### src/rtl/proc_status_reg_pkg.sv
// Shared definitions for the 6502 processor status register:
// flag bit positions, explicit flag-op codes and the reset value.
package proc_status_reg_pkg;

  localparam int FLAG_C = 0;
  localparam int FLAG_Z = 1;
  localparam int FLAG_I = 2;
  localparam int FLAG_D = 3;
  localparam int FLAG_B = 4;
  localparam int FLAG_U = 5;
  localparam int FLAG_V = 6;
  localparam int FLAG_N = 7;

  localparam logic [7:0] RESET_P_DEFAULT = 8'h24;

  typedef enum logic [2:0] {
    FOP_NOP = 3'd0,
    FOP_CLC = 3'd1,
    FOP_SEC = 3'd2,
    FOP_CLI = 3'd3,
    FOP_SEI = 3'd4,
    FOP_CLV = 3'd5,
    FOP_CLD = 3'd6,
    FOP_SED = 3'd7
  } flag_op_e;

  // Returns {N, Z} for an 8-bit value.
  function automatic logic [1:0] nz_of(input logic [7:0] value);
    return {value[7], (value == 8'h00)};
  endfunction

endpackage

### src/rtl/proc_status_reg.sv
// 6502 status register P (N V - B D I Z C). Six real flag flops; bit5 and
// bit4 are constants, B only exists in the pushed byte.
module proc_status_reg
  import proc_status_reg_pkg::*;
#(
  parameter logic [7:0] RESET_P = RESET_P_DEFAULT
) (
  input  logic       clk,
  input  logic       resetn,
  input  logic [7:0] alu_Y,
  input  logic       alu_carry_out,
  input  logic       alu_overflow,
  input  logic [7:0] data_in,
  input  logic       nz_src,
  input  logic       upd_nz,
  input  logic       upd_c,
  input  logic       upd_v,
  input  logic       bit_test,
  input  logic [2:0] flag_op,
  input  logic       pull_en,
  input  logic       int_entry,
  input  logic       push_brk,
  output logic [7:0] status,
  output logic [7:0] status_push,
  output logic       flag_c,
  output logic       flag_d
);

  logic n_reg, v_reg, d_reg, i_reg, z_reg, c_reg;
  logic n_next, v_next, d_next, i_next, z_next, c_next;

  flag_op_e   fop;
  logic [1:0] nz_src_val;
  logic       bit_z;
  logic       unused_bits;

  assign fop        = flag_op_e'(flag_op);
  assign nz_src_val = nz_of(nz_src ? data_in : alu_Y);
  assign bit_z      = (alu_Y == 8'h00);
  // Pulled B and bit5 are discarded: those positions are not storage.
  assign unused_bits = &{1'b0, data_in[FLAG_U], data_in[FLAG_B]};

  always_comb begin
    c_next = c_reg;
    if (pull_en)              c_next = data_in[FLAG_C];
    else if (fop == FOP_CLC)  c_next = 1'b0;
    else if (fop == FOP_SEC)  c_next = 1'b1;
    else if (upd_c)           c_next = alu_carry_out;
  end

  always_comb begin
    z_next = z_reg;
    if (pull_en)       z_next = data_in[FLAG_Z];
    else if (bit_test) z_next = bit_z;
    else if (upd_nz)   z_next = nz_src_val[0];
  end

  // Interrupt entry outranks even a pull for I.
  always_comb begin
    i_next = i_reg;
    if (int_entry)            i_next = 1'b1;
    else if (pull_en)         i_next = data_in[FLAG_I];
    else if (fop == FOP_CLI)  i_next = 1'b0;
    else if (fop == FOP_SEI)  i_next = 1'b1;
  end

  always_comb begin
    d_next = d_reg;
    if (pull_en)              d_next = data_in[FLAG_D];
    else if (fop == FOP_CLD)  d_next = 1'b0;
    else if (fop == FOP_SED)  d_next = 1'b1;
  end

  always_comb begin
    v_next = v_reg;
    if (pull_en)              v_next = data_in[FLAG_V];
    else if (fop == FOP_CLV)  v_next = 1'b0;
    else if (bit_test)        v_next = data_in[FLAG_V];
    else if (upd_v)           v_next = alu_overflow;
  end

  always_comb begin
    n_next = n_reg;
    if (pull_en)       n_next = data_in[FLAG_N];
    else if (bit_test) n_next = data_in[FLAG_N];
    else if (upd_nz)   n_next = nz_src_val[1];
  end

  always_ff @(posedge clk or negedge resetn) begin
    if (!resetn) begin
      n_reg <= RESET_P[FLAG_N];
      v_reg <= RESET_P[FLAG_V];
      d_reg <= RESET_P[FLAG_D];
      i_reg <= RESET_P[FLAG_I];
      z_reg <= RESET_P[FLAG_Z];
      c_reg <= RESET_P[FLAG_C];
    end else begin
      n_reg <= n_next;
      v_reg <= v_next;
      d_reg <= d_next;
      i_reg <= i_next;
      z_reg <= z_next;
      c_reg <= c_next;
    end
  end

  assign status      = {n_reg, v_reg, 1'b1, 1'b0, d_reg, i_reg, z_reg, c_reg};
  assign status_push = {n_reg, v_reg, 1'b1, push_brk, d_reg, i_reg, z_reg, c_reg};
  assign flag_c      = c_reg;
  assign flag_d      = d_reg;

endmodule

### config.mk
export PLATFORM = asap7
export DESIGN_NAME = proc_status_reg
export DESIGN_NICKNAME = d
export VERILOG_FILES = /design/src/rtl/proc_status_reg_pkg.sv /design/src/rtl/proc_status_reg.sv
export SDC_FILE = /design/constraint.sdc
export NUM_CORES = 1
export LEC_CHECK = 0
export ABC_AREA = 0
export BUFFER_PORTS_ARGS = -buffer_cell BUFx2_ASAP7_75t_R
export CORE_MARGIN = 1.2
export CORE_UTILIZATION = 33
export CORNER = TC
export CTS_CLUSTER_SIZE = 16
export DETAILED_ROUTE_END_ITERATION = 6
export PLACE_DENSITY = 0.77
export SYNTH_ARGS = -nofsm -noshare
export SYNTH_HDL_FRONTEND = slang
export SYNTH_SLANG_ARGS = --single-unit
### constraint.sdc
# times in ps, capacitances in fF
create_clock -name clk -period 460 [get_ports clk]
set_input_delay 46 -clock clk [delete_from_list [all_inputs] [get_ports clk]]
set_output_delay 46 -clock clk [all_outputs]
set_load 5 [all_outputs]
# Yosys cells after proc, flatten, opt, wreduce, memory -nomap -nowiden

Index checks and enable logic that the tools add are counted.

Equality and inequality tests: 7
Multiplexer cells: 22
Reductions and logical operators: 7

Operators by type and width:

| operator                                                              | count |
|---|---|
| 1-bit 2-to-1 mux                                                      | 21 |
| 8-bit zero test                                                       | 2 |
| 3-bit equality test, second input constant                            | 4 |
| 4-bit nonzero test                                                    | 3 |
| 8-bit 2-to-1 mux                                                      | 1 |
| 3-bit by 2-bit equality test with 1-bit output, second input constant | 2 |
| 3-bit nonzero test                                                    | 2 |
| 3-bit by 1-bit equality test with 1-bit output, second input constant | 1 |

Flip-flop bits (word level): 6
Input bits: 31
Output and inout bits: 18
Word-level logic and storage cells: 42

# Depth between registers and ports, before layout

Gate-level depths: netlist of run 1.

Depth in word-level cells: 5
Gate-level depth with buffers: 5
Gate-level depth less buffers: 4

# Least setup slack after synthesis of run 1

Ideal clock, no wire load.

Path kind: reg-to-output
From: register d_reg, in the netlist flag_d
To: output status[3]
Arrival time: 134.5 ps
Path slack: 279.5 ps
Stages on the path, launching flop included: 3
Path through: DFFASRHQNx1 > INVx1 > BUFx2

RTL lines:

| item                   | line                   | source |
|---|---|---|
| start, declared        | proc_status_reg.sv:29  | `logic n_reg, v_reg, d_reg, i_reg, z_reg, c_reg;` |
| start signal, assigned | proc_status_reg.sv:93  | `d_reg <= RESET_P[FLAG_D];` |
| start signal, assigned | proc_status_reg.sv:100 | `d_reg <= d_next;` |
| end, declared          | proc_status_reg.sv:23  | `output logic [7:0] status,` |

No word-level cell between the ends.

# Worst setup path after layout of run 1

From: register d_reg, in the netlist flag_d
To: output flag_d

RTL lines:

| item          | line                  | source |
|---|---|---|
| end, declared | proc_status_reg.sv:26 | `output logic flag_d` |

No word-level cell between the ends.

==> results of run 1 <==
[power groups by stage]
stage | clock network (mW) | registers (mW) | logic, mW
2_1_floorplan | 0 | 0.0153 | 0.0191
6_report | 0.0116 | 0.0152 | 0.0247
3_3_place_gp | 0 | 0.0154 | 0.0247
3_5_place_dp | 0 | 0.0154 | 0.0249
4_1_cts | 0.0119 | 0.0152 | 0.0249
5_1_grt | 0.0126 | 0.0152 | 0.0260
[stage by stage]
| stage | hold WS [ps] | area (µm²) |
|---|---|---|
| after global placement | 43.3 | 11.1 |
| after CTS | 4.71 | 11.3 |
| after detailed placement | 43.6 | 11.1 |
| after global routing | 3.83 | 11.3 |
| after floorplan | 19.3 | 8.33 |
| final | 4.87 | 11.3 |
[kinds of logic (layout without fill, tap and decap cells)]
| logic type | Yosys count | in the layout | synth area share |
|---|---|---|---|
| other | 2 | 9 | 0.0109 |
| AND/OR/NAND/NOR | 17 | 17 | 0.200 |
| AO/OA/AOI/OAI | 20 | 20 | 0.265 |
| flip-flops | 6 | 6 | 0.284 |
| buffers and inverters | 30 | 58 | 0.240 |
[worst min path at each step]
stage | endpoint | slack (ps) | depth (start not counted)
3_5_place_dp | flag_d | 44 | 1
4_1_cts | v_reg | 5 | 1
2_1_floorplan | i_reg | 19 | 0
6_report | flag_d | 5 | 1
5_1_grt | v_reg | 4 | 1
3_3_place_gp | flag_d | 43 | 1
[Yosys cell counts, drive strengths merged]
| master | number | area, µm² |
|---|---|---|
| AND3 | 2 | 0.175 |
| AO21 | 7 | 0.612 |
| AO22 | 1 | 0.146 |
| AOI21 | 1 | 0.117 |
| BUF | 18 | 1.40 |
| DFFASRHQN | 6 | 2.27 |
| INV | 12 | 0.525 |
| NAND2 | 2 | 0.175 |
| NOR2 | 2 | 0.175 |
| OA21 | 4 | 0.408 |
| OA211 | 3 | 0.350 |
| OAI21 | 3 | 0.350 |
| OAI22 | 1 | 0.146 |
| OR3 | 4 | 0.350 |
| OR4 | 7 | 0.729 |
| TIEHI | 1 | 0.0437 |
| TIELO | 1 | 0.0437 |
[layer usage]
metal / global-route usage / routed length [µm] / vias to the layer above
M1: - / - / 299
M2: 0.0837 / 66 / 349
M3: 0.0823 / 78 / 61
M4: 0.0314 / 35 / 21
M5: 0.0314 / 19 / 0
M6: 0 / 0 / 0
M7: 0 / 0 / -
[layout make-up]
type / count / area, µm²
Fill cell: 135 / 11.0
Clock buffer: 3 / 0.219
Multi-Input combinational cell: 37 / 3.73
Inverter: 12 / 0.525
Tap cell: 34 / 0.991
Timing Repair Buffer: 43 / 3.13
Tie cell: 9 / 0.394
Sequential cell: 6 / 2.27
[worst register-to-register path, stage delays in order, from the launching register on]
cell,delay [ps]
DFFASRHQNx1,60
NOR2x1,15
AO21x1,24
OA211x2,31
AO21x1,22
==> metrics.md, run 1 <==
| Metric | Value |
|---|---|
| Slew Limit Fails | `0` |
| Setup CP Type | `reg -> out` |
| Vias per inst | `just over 5` |
| Nets | `between 100 and 150` |
| Hpwl dp | `183 µm` |
| Area grow syn2layout | `40.5%` |
| Final hold violation count | `0` |
| Worst-path cell chain | `INVx1 > BUFx2` |
| Sw Ratio | `0.395` |
| Most common cell after layout, fill and taps aside | `BUFx2` |
| Setup ws final | `262 ps` |
| Setup violators final | `0` |
| Share of post-route cells with drive strength above 1 | `0.500` |
| Most frequent cells in the layout | `46 x BUFx2, 12 x INVx1, 8 x TIEHIx1` |
| Die width | `7.33 µm` |
| Startpoint types | `flip-flop` |
| Port Buffers | `43` |
| Req. time, crit path | `between 400 and 500 ps` |
| Io pins | `49` |
| Clk slew on worst S/H paths | `12 ps` |
| Critical Path AT | `approximately 150 ps` |
| Cell family with most CP delay | `flip-flops` |
| VDD IR max | `between 1.5 and 2 mV` |
| GP Congestion | `0.480` |
| Total Routing Usage GR | `0.0459` |
| Yosys reg bits | `6` |
| Pin count of the biggest net entering global routing | `10` |
| Combinational group share of total power | `0.480` |
| Routed WL | `198 µm` |
| CP Buf/Inv Count | `2` |
| RSZ-0062 raised after global routing | `no` |
| Syn_area_per_cell | `0.107 µm²` |
| Die Area | `about 54 µm²` |
| Initial DRC Count | `3` |
| Min cycle time layout | `198 ps` |
| Filler-free cell count of the finished design | `roughly 140` |
| DR DRC count | `0` |
| Status | `finished, final reports clean` |
| Critical R2R Capture | `flag_c` |
| Max cap viols | `0` |
| Mapped Cells | `75` |
| Post-CTS setup buffer count | `0` |
| Fmax | `5050 MHz` |
| H-tree Lvls | `1` |
| Power, Total | `between 0.05 and 0.06 mW` |
| Final period utilization | `0.430` |
| Int Pwr | `~0.031 mW` |
| DR vias | `between 700 and 800` |
| Worst slew pin tran | `40.5 ps` |
| Sum Neg Setup Slack | `0 ps` |
| Post-synth cell types | `20` |
| Setup crit end kind | `output port` |
| Clock Power Share | `0.226` |
| Initial Utilization | `0.359` |
| R2R Setup Slk | `303 ps` |
| First-pass GRT wire length | `310 µm` |
| Height of the die | `between 7 and 8 µm` |
| Leakage | `7.46 nW` |
| Worst setup endpoint | `flag_d` |
| Area of the mapped netlist | `8.02 µm²` |
| Worst Reg-to-Reg Cells | `4` |
| Clk root buf | `BUFx2` |
| CTS Hold Bufs | `0` |
| Pre-CTS setup slack | `264 ps` |
| Via count of the first global-routing pass | `between 700 and 800` |
| Worst skew pair latency | `around 35 ps` |
| Clock tree buffer depth | `2` |
| Core area | `between 20 and 25 µm²` |
| Final core occ | `0.505` |
| Max transition margin | `0.873` |
| Delay of the slowest cell on the worst path | `64 ps` |
| Sink Count | `6` |
| Inst Count DP | `141` |
| Sequential-to-total area share from yosys stat | `0.284` |
| WL/cell | `between 1 and 1.5 µm` |
| # diodes | `0` |
| TritonCTS clock tree | `built` |
| Setup crit start | `flag_d` |
| Min-delay worst type | `in -> async` |
| Post-CTS sizing | `0` |
| Row count | `17` |
| Clock skew | `0 ps` |
| CTS buffer count | `3` |
| Ys Warns | `1` |
| Detailed Routing Iterations Pass 1 | `3` |
| Slowest-stage cell, CP | `DFFASRHQNx1` |
| CP max FO | `3` |
| Gr ovfl total | `0` |
| Sequential power share | `0.294` |
| Worst path depth | `2` |
| Psw | `0.0203 mW` |
| Final ANT Viol Nets | `0` |
| Reg-to-Reg Start | `flag_c` |
| Power per cell area | `4570 nW/µm²` |
Note: power is estimated with default switching activity, not from simulation.
==> run 2: changes to the inputs <==
--- a/config.mk
+++ b/config.mk
@@ -12,7 +12,7 @@
 export CORNER = TC
 export CTS_CLUSTER_SIZE = 16
 export DETAILED_ROUTE_END_ITERATION = 6
-export PLACE_DENSITY = 0.77
+export PLACE_DENSITY = 0.79
 export SYNTH_ARGS = -nofsm -noshare
 export SYNTH_HDL_FRONTEND = slang
 export SYNTH_SLANG_ARGS = --single-unit
==> constraint.sdc (replaced) <==
# times in ps, capacitances in fF
create_clock -name clk -period 170 [get_ports clk]
set_input_delay 17 -clock clk [delete_from_list [all_inputs] [get_ports clk]]
set_output_delay 17 -clock clk [all_outputs]
set_load 5 [all_outputs]
==> run 2 against run 1 <==
  * Power rose to 2.8 times the previous value
  * Routed wire length up 6.1%
  * Clock power rose to 2.8 times the previous value
  * Design area up 3.6%
  * Hold slack worse by 0.58 ps
  * Largest power group unchanged
  * Setup slack worse by 260 ps
==> metrics.md, run 2 (synthesis gave the netlist of run 1 again) <==
| Metric | Value |
|---|---|
| Port Buffers | `43` |
| RSZ-0062 raised after global routing | `yes` |
| Req. time, crit path | `about 150 ps` |
| Fmax | `between 6000 and 7000 MHz` |
| Die width | `~7.3 µm` |
| DR DRC count | `0` |
| GP Congestion | `0.474` |
| Share of post-route cells with drive strength above 1 | `0.522` |
| # diodes | `0` |
| Filler cell count | `141` |
| Die Area | `53.7 µm²` |
| DR vias | `761` |
| Height of the die | `7.33 µm` |
| Post-CTS sizing | `0` |
| Startpoint types | `flip-flop` |
| Final ANT Viol Nets | `0` |
| Worst-path cell chain | `INVx1 > BUFx2` |
| Min cycle time layout | `164 ps` |
| Final core occ | `0.524` |
| Core area | `around 22 µm²` |
| Io pins | `slightly below 50` |
| Gr ovfl total | `0` |
| M4 Usage GRT | `0.0386` |
| GR Util M3 | `0.0835` |
| Power per cell area | `roughly 12000 nW/µm²` |
| Most frequent cells in the layout | `48 x BUFx2, 12 x INVx1, 8 x TIEHIx1` |
| Setup CP Type | `reg -> out` |
| Clock skew | `0 ps` |
| Initial Utilization | `0.359` |
| Final hold violation count | `0` |
| Clock tree buffer depth | `2` |
| Leakage | `about 7.9 nW` |
| Critical Path AT | `147 ps` |
| CTS buffer count | `3` |
| Sum Neg Setup Slack | `0 ps` |
| Hpwl dp | `186 µm` |
| Clk slew on worst S/H paths | `13 ps` |
| Vias per inst | `5.11` |
| Inst Count DP | `roughly 140` |
| Sink Count | `6` |
| Status | `finished, final reports clean` |
| Placed Area | `11.1 µm²` |
| M2 global-route usage | `0.0979` |
| Slew Limit Fails | `0` |
| Slowest-stage cell, CP | `DFFASRHQNx1` |
| Design area | `11.7 µm²` |
| VDD IR max | `4.91 mV` |
| Delay of the slowest cell on the worst path | `62 ps` |
| Total Routing Usage GR | `0.0503` |
| Setup crit end kind | `output port` |
| CP max FO | `3` |
| TritonCTS clock tree | `built` |
| Most common cell after layout, fill and taps aside | `BUFx2` |
| Nets | `148` |
| Setup violators final | `0` |
| R2R Setup Slk | `12 ps` |
| Max transition margin | `0.874` |
| Row count | `17` |
| Filler-free cell count of the finished design | `149` |
| Worst skew pair latency | `35 ps` |
| H-tree Lvls | `1` |
| First-pass GRT wire length | `332 µm` |
| Final period utilization | `0.966` |
| Initial DRC Count | `6` |
| Min-delay worst type | `in -> reg` |
| Area grow syn2layout | `45.6%` |
| WL/cell | `between 1 and 1.5 µm` |
| Routed WL | `about 210 µm` |
| Via count of the first global-routing pass | `760` |
| GRT busiest layer | `M2` |
| Max cap viols | `0` |
| Worst slew pin tran | `40.4 ps` |
| Pin count of the biggest net entering global routing | `10` |
| Clk root buf | `BUFx2` |
| Detailed Routing Iterations Pass 1 | `2` |
==> run 2: cell count changes in the layout (fill, tap and decap cells not counted), sizes merged <==
cell | before | now
BUF | 46 | 51
==> run 2: path summary, 6_finish.rpt <==
check                                 from             end  depth (start not counted)
worst max-delay path                flag_c  status_push[0]                          2
worst min-delay path            data_in[6]           v_reg                          2
worst max register to register      flag_c          flag_c                          4
worst min register to register       i_reg           i_reg                          4
max in group asynchronous           resetn           i_reg                          3
min in group asynchronous           resetn           v_reg                          3
==> run 2: cell type report <==
type                    count  area [µm²]  area share
well taps                  34       0.991      0.0849
tie cells                   9       0.394      0.0337
flip-flops and latches      6        2.27       0.195
inverters                  12       0.525      0.0449
clock buffers               3       0.219      0.0187
repair buffers             48        3.54       0.303
multi-input cells          37        3.73       0.320
==> run 2: repair_timing <==
item / CTS / global route
hold buffers: 2 / 0
setup buffers: 0 / 2
hold endpoints to repair: 6 / 0
setup endpoints to repair: 0 / 8
==> run 2: report_power, final <==
group          switching, mW  leakage [nW]  internal [mW]  total (mW)
combinational         0.0402          6.64         0.0302      0.0704
sequential           0.00193          1.09         0.0387      0.0406
clock                 0.0142         0.205         0.0179      0.0320
==> run 2: through the flow <==
step / worst slack, ps / hold slack [ps] / total power [mW]
floorplan: 16.9 / -9.67 / 0.0932
global placement: 11.1 / 14.3 / 0.109
detailed placement: 10.3 / 14.7 / 0.109
CTS: 0.527 / 4.13 / 0.142
global route: -2.15 / 4.09 / 0.149
finish: 5.80 / 4.30 / 0.143
==> run 2: worst max-delay path: cells and delay by family, from the launching register on <==
family | cells | cell delay [ps]
buffers and inverters | 2 | 50
flip-flops | 1 | 62
==> run 2: layer usage <==
layer | wire length (µm) | share of wire | up-vias
M7 | 0 | 0 | -
M2 | 73 | 0.35 | 370
M5 | 15 | 0.071 | 0
M4 | 42 | 0.20 | 16
M1 | - | - | 309
M3 | 78 | 0.37 | 66
M6 | 0 | 0 | 0
==> run 3: changes to the inputs <==
--- a/config.mk
+++ b/config.mk
@@ -12,6 +12,7 @@
 export CORNER = TC
 export CTS_CLUSTER_SIZE = 16
 export DETAILED_ROUTE_END_ITERATION = 6
+export HOLD_SLACK_MARGIN = 6.0
 export PLACE_DENSITY = 0.79
 export SYNTH_ARGS = -nofsm -noshare
 export SYNTH_HDL_FRONTEND = slang
==> constraint.sdc (replaced) <==
# times in ps, capacitances in fF
create_clock -name clk -period 170 [get_ports clk]
set_input_delay 17 -clock clk [delete_from_list [all_inputs] [get_ports clk]]
set_output_delay 17 -clock clk [all_outputs]
set_load 0.5 [all_outputs]
==> run 3 against run 2 <==
  * Sequential power rose by 1%
  * Clock power barely moved
  * Core utilization fell by 0.13 points
  * Fmax rose by 3.6%
  * Die area did not move
  * Sequential share of layout area barely moved
  * Clock skew did not move
  * Non-clock buffer count did not move
  * Hold slack improved by 2.0 ps
  * Sequential cell count did not move
  * Critical endpoint is now flag_c
  * Largest cell class unchanged
==> metrics.md, run 3 (synthesis gave the netlist of run 1 again) <==
| Metric | Value |
|---|---|
| CP Buf/Inv Count | `0` |
| Multi-input gate area | `3.73 µm²` |
| Power per cell area | `10600 nW/µm²` |
| Io pins | `49` |
| Height of the die | `7.33 µm` |
| Die Area | `53.7 µm²` |
| Slowest-stage cell, CP | `DFFASRHQNx1` |
| Initial DRC Count | `7` |
| Min cycle time layout | `158 ps` |
| CP max FO | `2` |
| Sum Neg Setup Slack | `0 ps` |
| WL/cell | `approximately 1.4 µm` |
| Max cap viols | `0` |
| Max transition margin | `0.874` |
| Reg-to-Reg Start | `flag_c` |
| Row count | `17` |
| Most frequent cells in the layout | `50 x BUFx2, 12 x INVx1, 8 x TIEHIx1` |
| Startpoint types | `flip-flop` |
| R2R Setup Slk | `12 ps` |
| Cell family with most CP delay | `compound AO/OA/AOI/OAI gates` |
| Fmax | `6310 MHz` |
| Share of post-route cells with drive strength above 1 | `0.522` |
| Area grow syn2layout | `45.3%` |
| Clock Power Share | `0.259` |
| Worst skew pair latency | `35 ps` |
| TritonCTS clock tree | `built` |
| Sw Ratio | `0.306` |
| Via count of the first global-routing pass | `769` |
| Total Routing Usage GR | `0.0515` |
| Setup violators final | `0` |
| Nets | `148` |
| Worst-path cell chain | `NOR2x1 > AO21x1 > OA211x2 > AO21x1` |
| Leakage | `7.83 nW` |
| Pin count of the biggest net entering global routing | `10` |
| Setup CP Type | `reg -> reg` |
| DR vias | `769` |
| Critical Path AT | `189 ps` |
| Sink Count | `6` |
| Clock skew | `0 ps` |
| DR DRC count | `0` |
| Clock tree buffer depth | `2` |
| Int Pwr | `0.0855 mW` |
| Critical R2R Capture | `flag_c` |
| Status | `finished, final reports clean` |
| Final hold violation count | `0` |
| Psw | `0.0377 mW` |
| CTS buffer count | `3` |
| Combinational group share of total power | `0.408` |
| GP Congestion | `0.474` |
| Worst path most repeated cell | `AO21x1` |
| Final period utilization | `0.932` |
| First-pass GRT wire length | `340 µm` |
| CTS Hold Bufs | `4` |
| Post-CTS sizing | `0` |
| Delay of the slowest cell on the worst path | `60 ps` |
| Clk root buf | `BUFx2` |
| Hpwl dp | `~190 µm` |
| Sequential power share | `0.332` |
| Slew Limit Fails | `0` |
| Port Buffers | `43` |
| RSZ-0062 raised after global routing | `no` |
| Worst slew pin tran | `40.4 ps` |
| Worst Reg-to-Reg Cells | `4` |
| Filler cell count | `140` |
| H-tree Lvls | `1` |
| FF/Latch Area | `2.27 µm²` |
| # diodes | `0` |
| Setup crit end kind | `flip-flop` |
| Min-delay worst type | `in -> async` |
| Clk slew on worst S/H paths | `12 ps` |
| Final ANT Viol Nets | `0` |
| Gr ovfl total | `0` |
| Routed WL | `210 µm` |
| Core area | `22.3 µm²` |
| Req. time, crit path | `200 ps` |
| Power, Total | `0.123 mW` |
| Die width | `about 7.3 µm` |
| Detailed Routing Iterations Pass 1 | `2` |
| Post-CTS setup buffer count | `0` |
| Most common cell after layout, fill and taps aside | `BUFx2` |
| VDD IR max | `between 3 and 4 mV` |
| Initial Utilization | `0.359` |
| Vias per inst | `between 5 and 6` |
==> run 3: worst max-delay path by stage <==
stage | from | to | slack (ps) | depth (start not counted)
2_1_floorplan | flag_c | flag_c | 17 | 4
3_3_place_gp | flag_c | flag_c | 11 | 4
3_5_place_dp | flag_op[2] | v_reg | 10 | 5
4_1_cts | flag_d | flag_d | 11 | 2
5_1_grt | flag_d | status_push[3] | 3 | 2
6_report | flag_c | flag_c | 12 | 4
==> run 3: cell type report <==
type                            instances  area share
Multi-Input combinational cell         37       0.320
Tie cell                                9      0.0338
Sequential cell                         6       0.195
Clock buffer                            3      0.0188
Tap cell                               34      0.0851
Timing Repair Buffer                   48       0.302
Inverter                               12      0.0451
==> run 3: per-stage QoR <==
stage          hold WS [ps]  cells  instance area (µm²)  worst slack (ps)  utilization
4_1_cts                6.15    149                 11.6              10.6        0.522
6_report               6.29    149                 11.6              11.5        0.522
5_1_grt                6.99    149                 11.6              3.16        0.522
3_5_place_dp           14.7    142                 11.1              10.3        0.499
3_3_place_gp           14.3    142                 11.1              11.1        0.499
2_1_floorplan         -9.67     82                 8.33              16.9            -
==> run 3: layer usage <==
layer  share of wire  routed length, µm  GRT usage  up-vias
M1                 -                  -          -      309
M2              0.35                 74      0.103      372
M3              0.38                 80     0.0884       72
M4              0.19                 39     0.0330       16
M5             0.071                 15     0.0322        0
M6                 0                  0          0        0
M7                 0                  0          0        -
==> run 3: tightest hold or removal path: cells and delay by family <==
| family | cells | cell delay, ps |
|---|---|---|
| buf+inv | 3 | 53 |
==> run 3: power groups by stage <==
stage                     sequential [mW]  clock (mW)  combinational [mW]
final                              0.0410      0.0320              0.0503
after global routing               0.0413      0.0336              0.0544
after CTS                          0.0410      0.0322              0.0508
after detailed placement           0.0416           0              0.0492
after global placement             0.0415           0              0.0485
after floorplan                    0.0414           0              0.0325
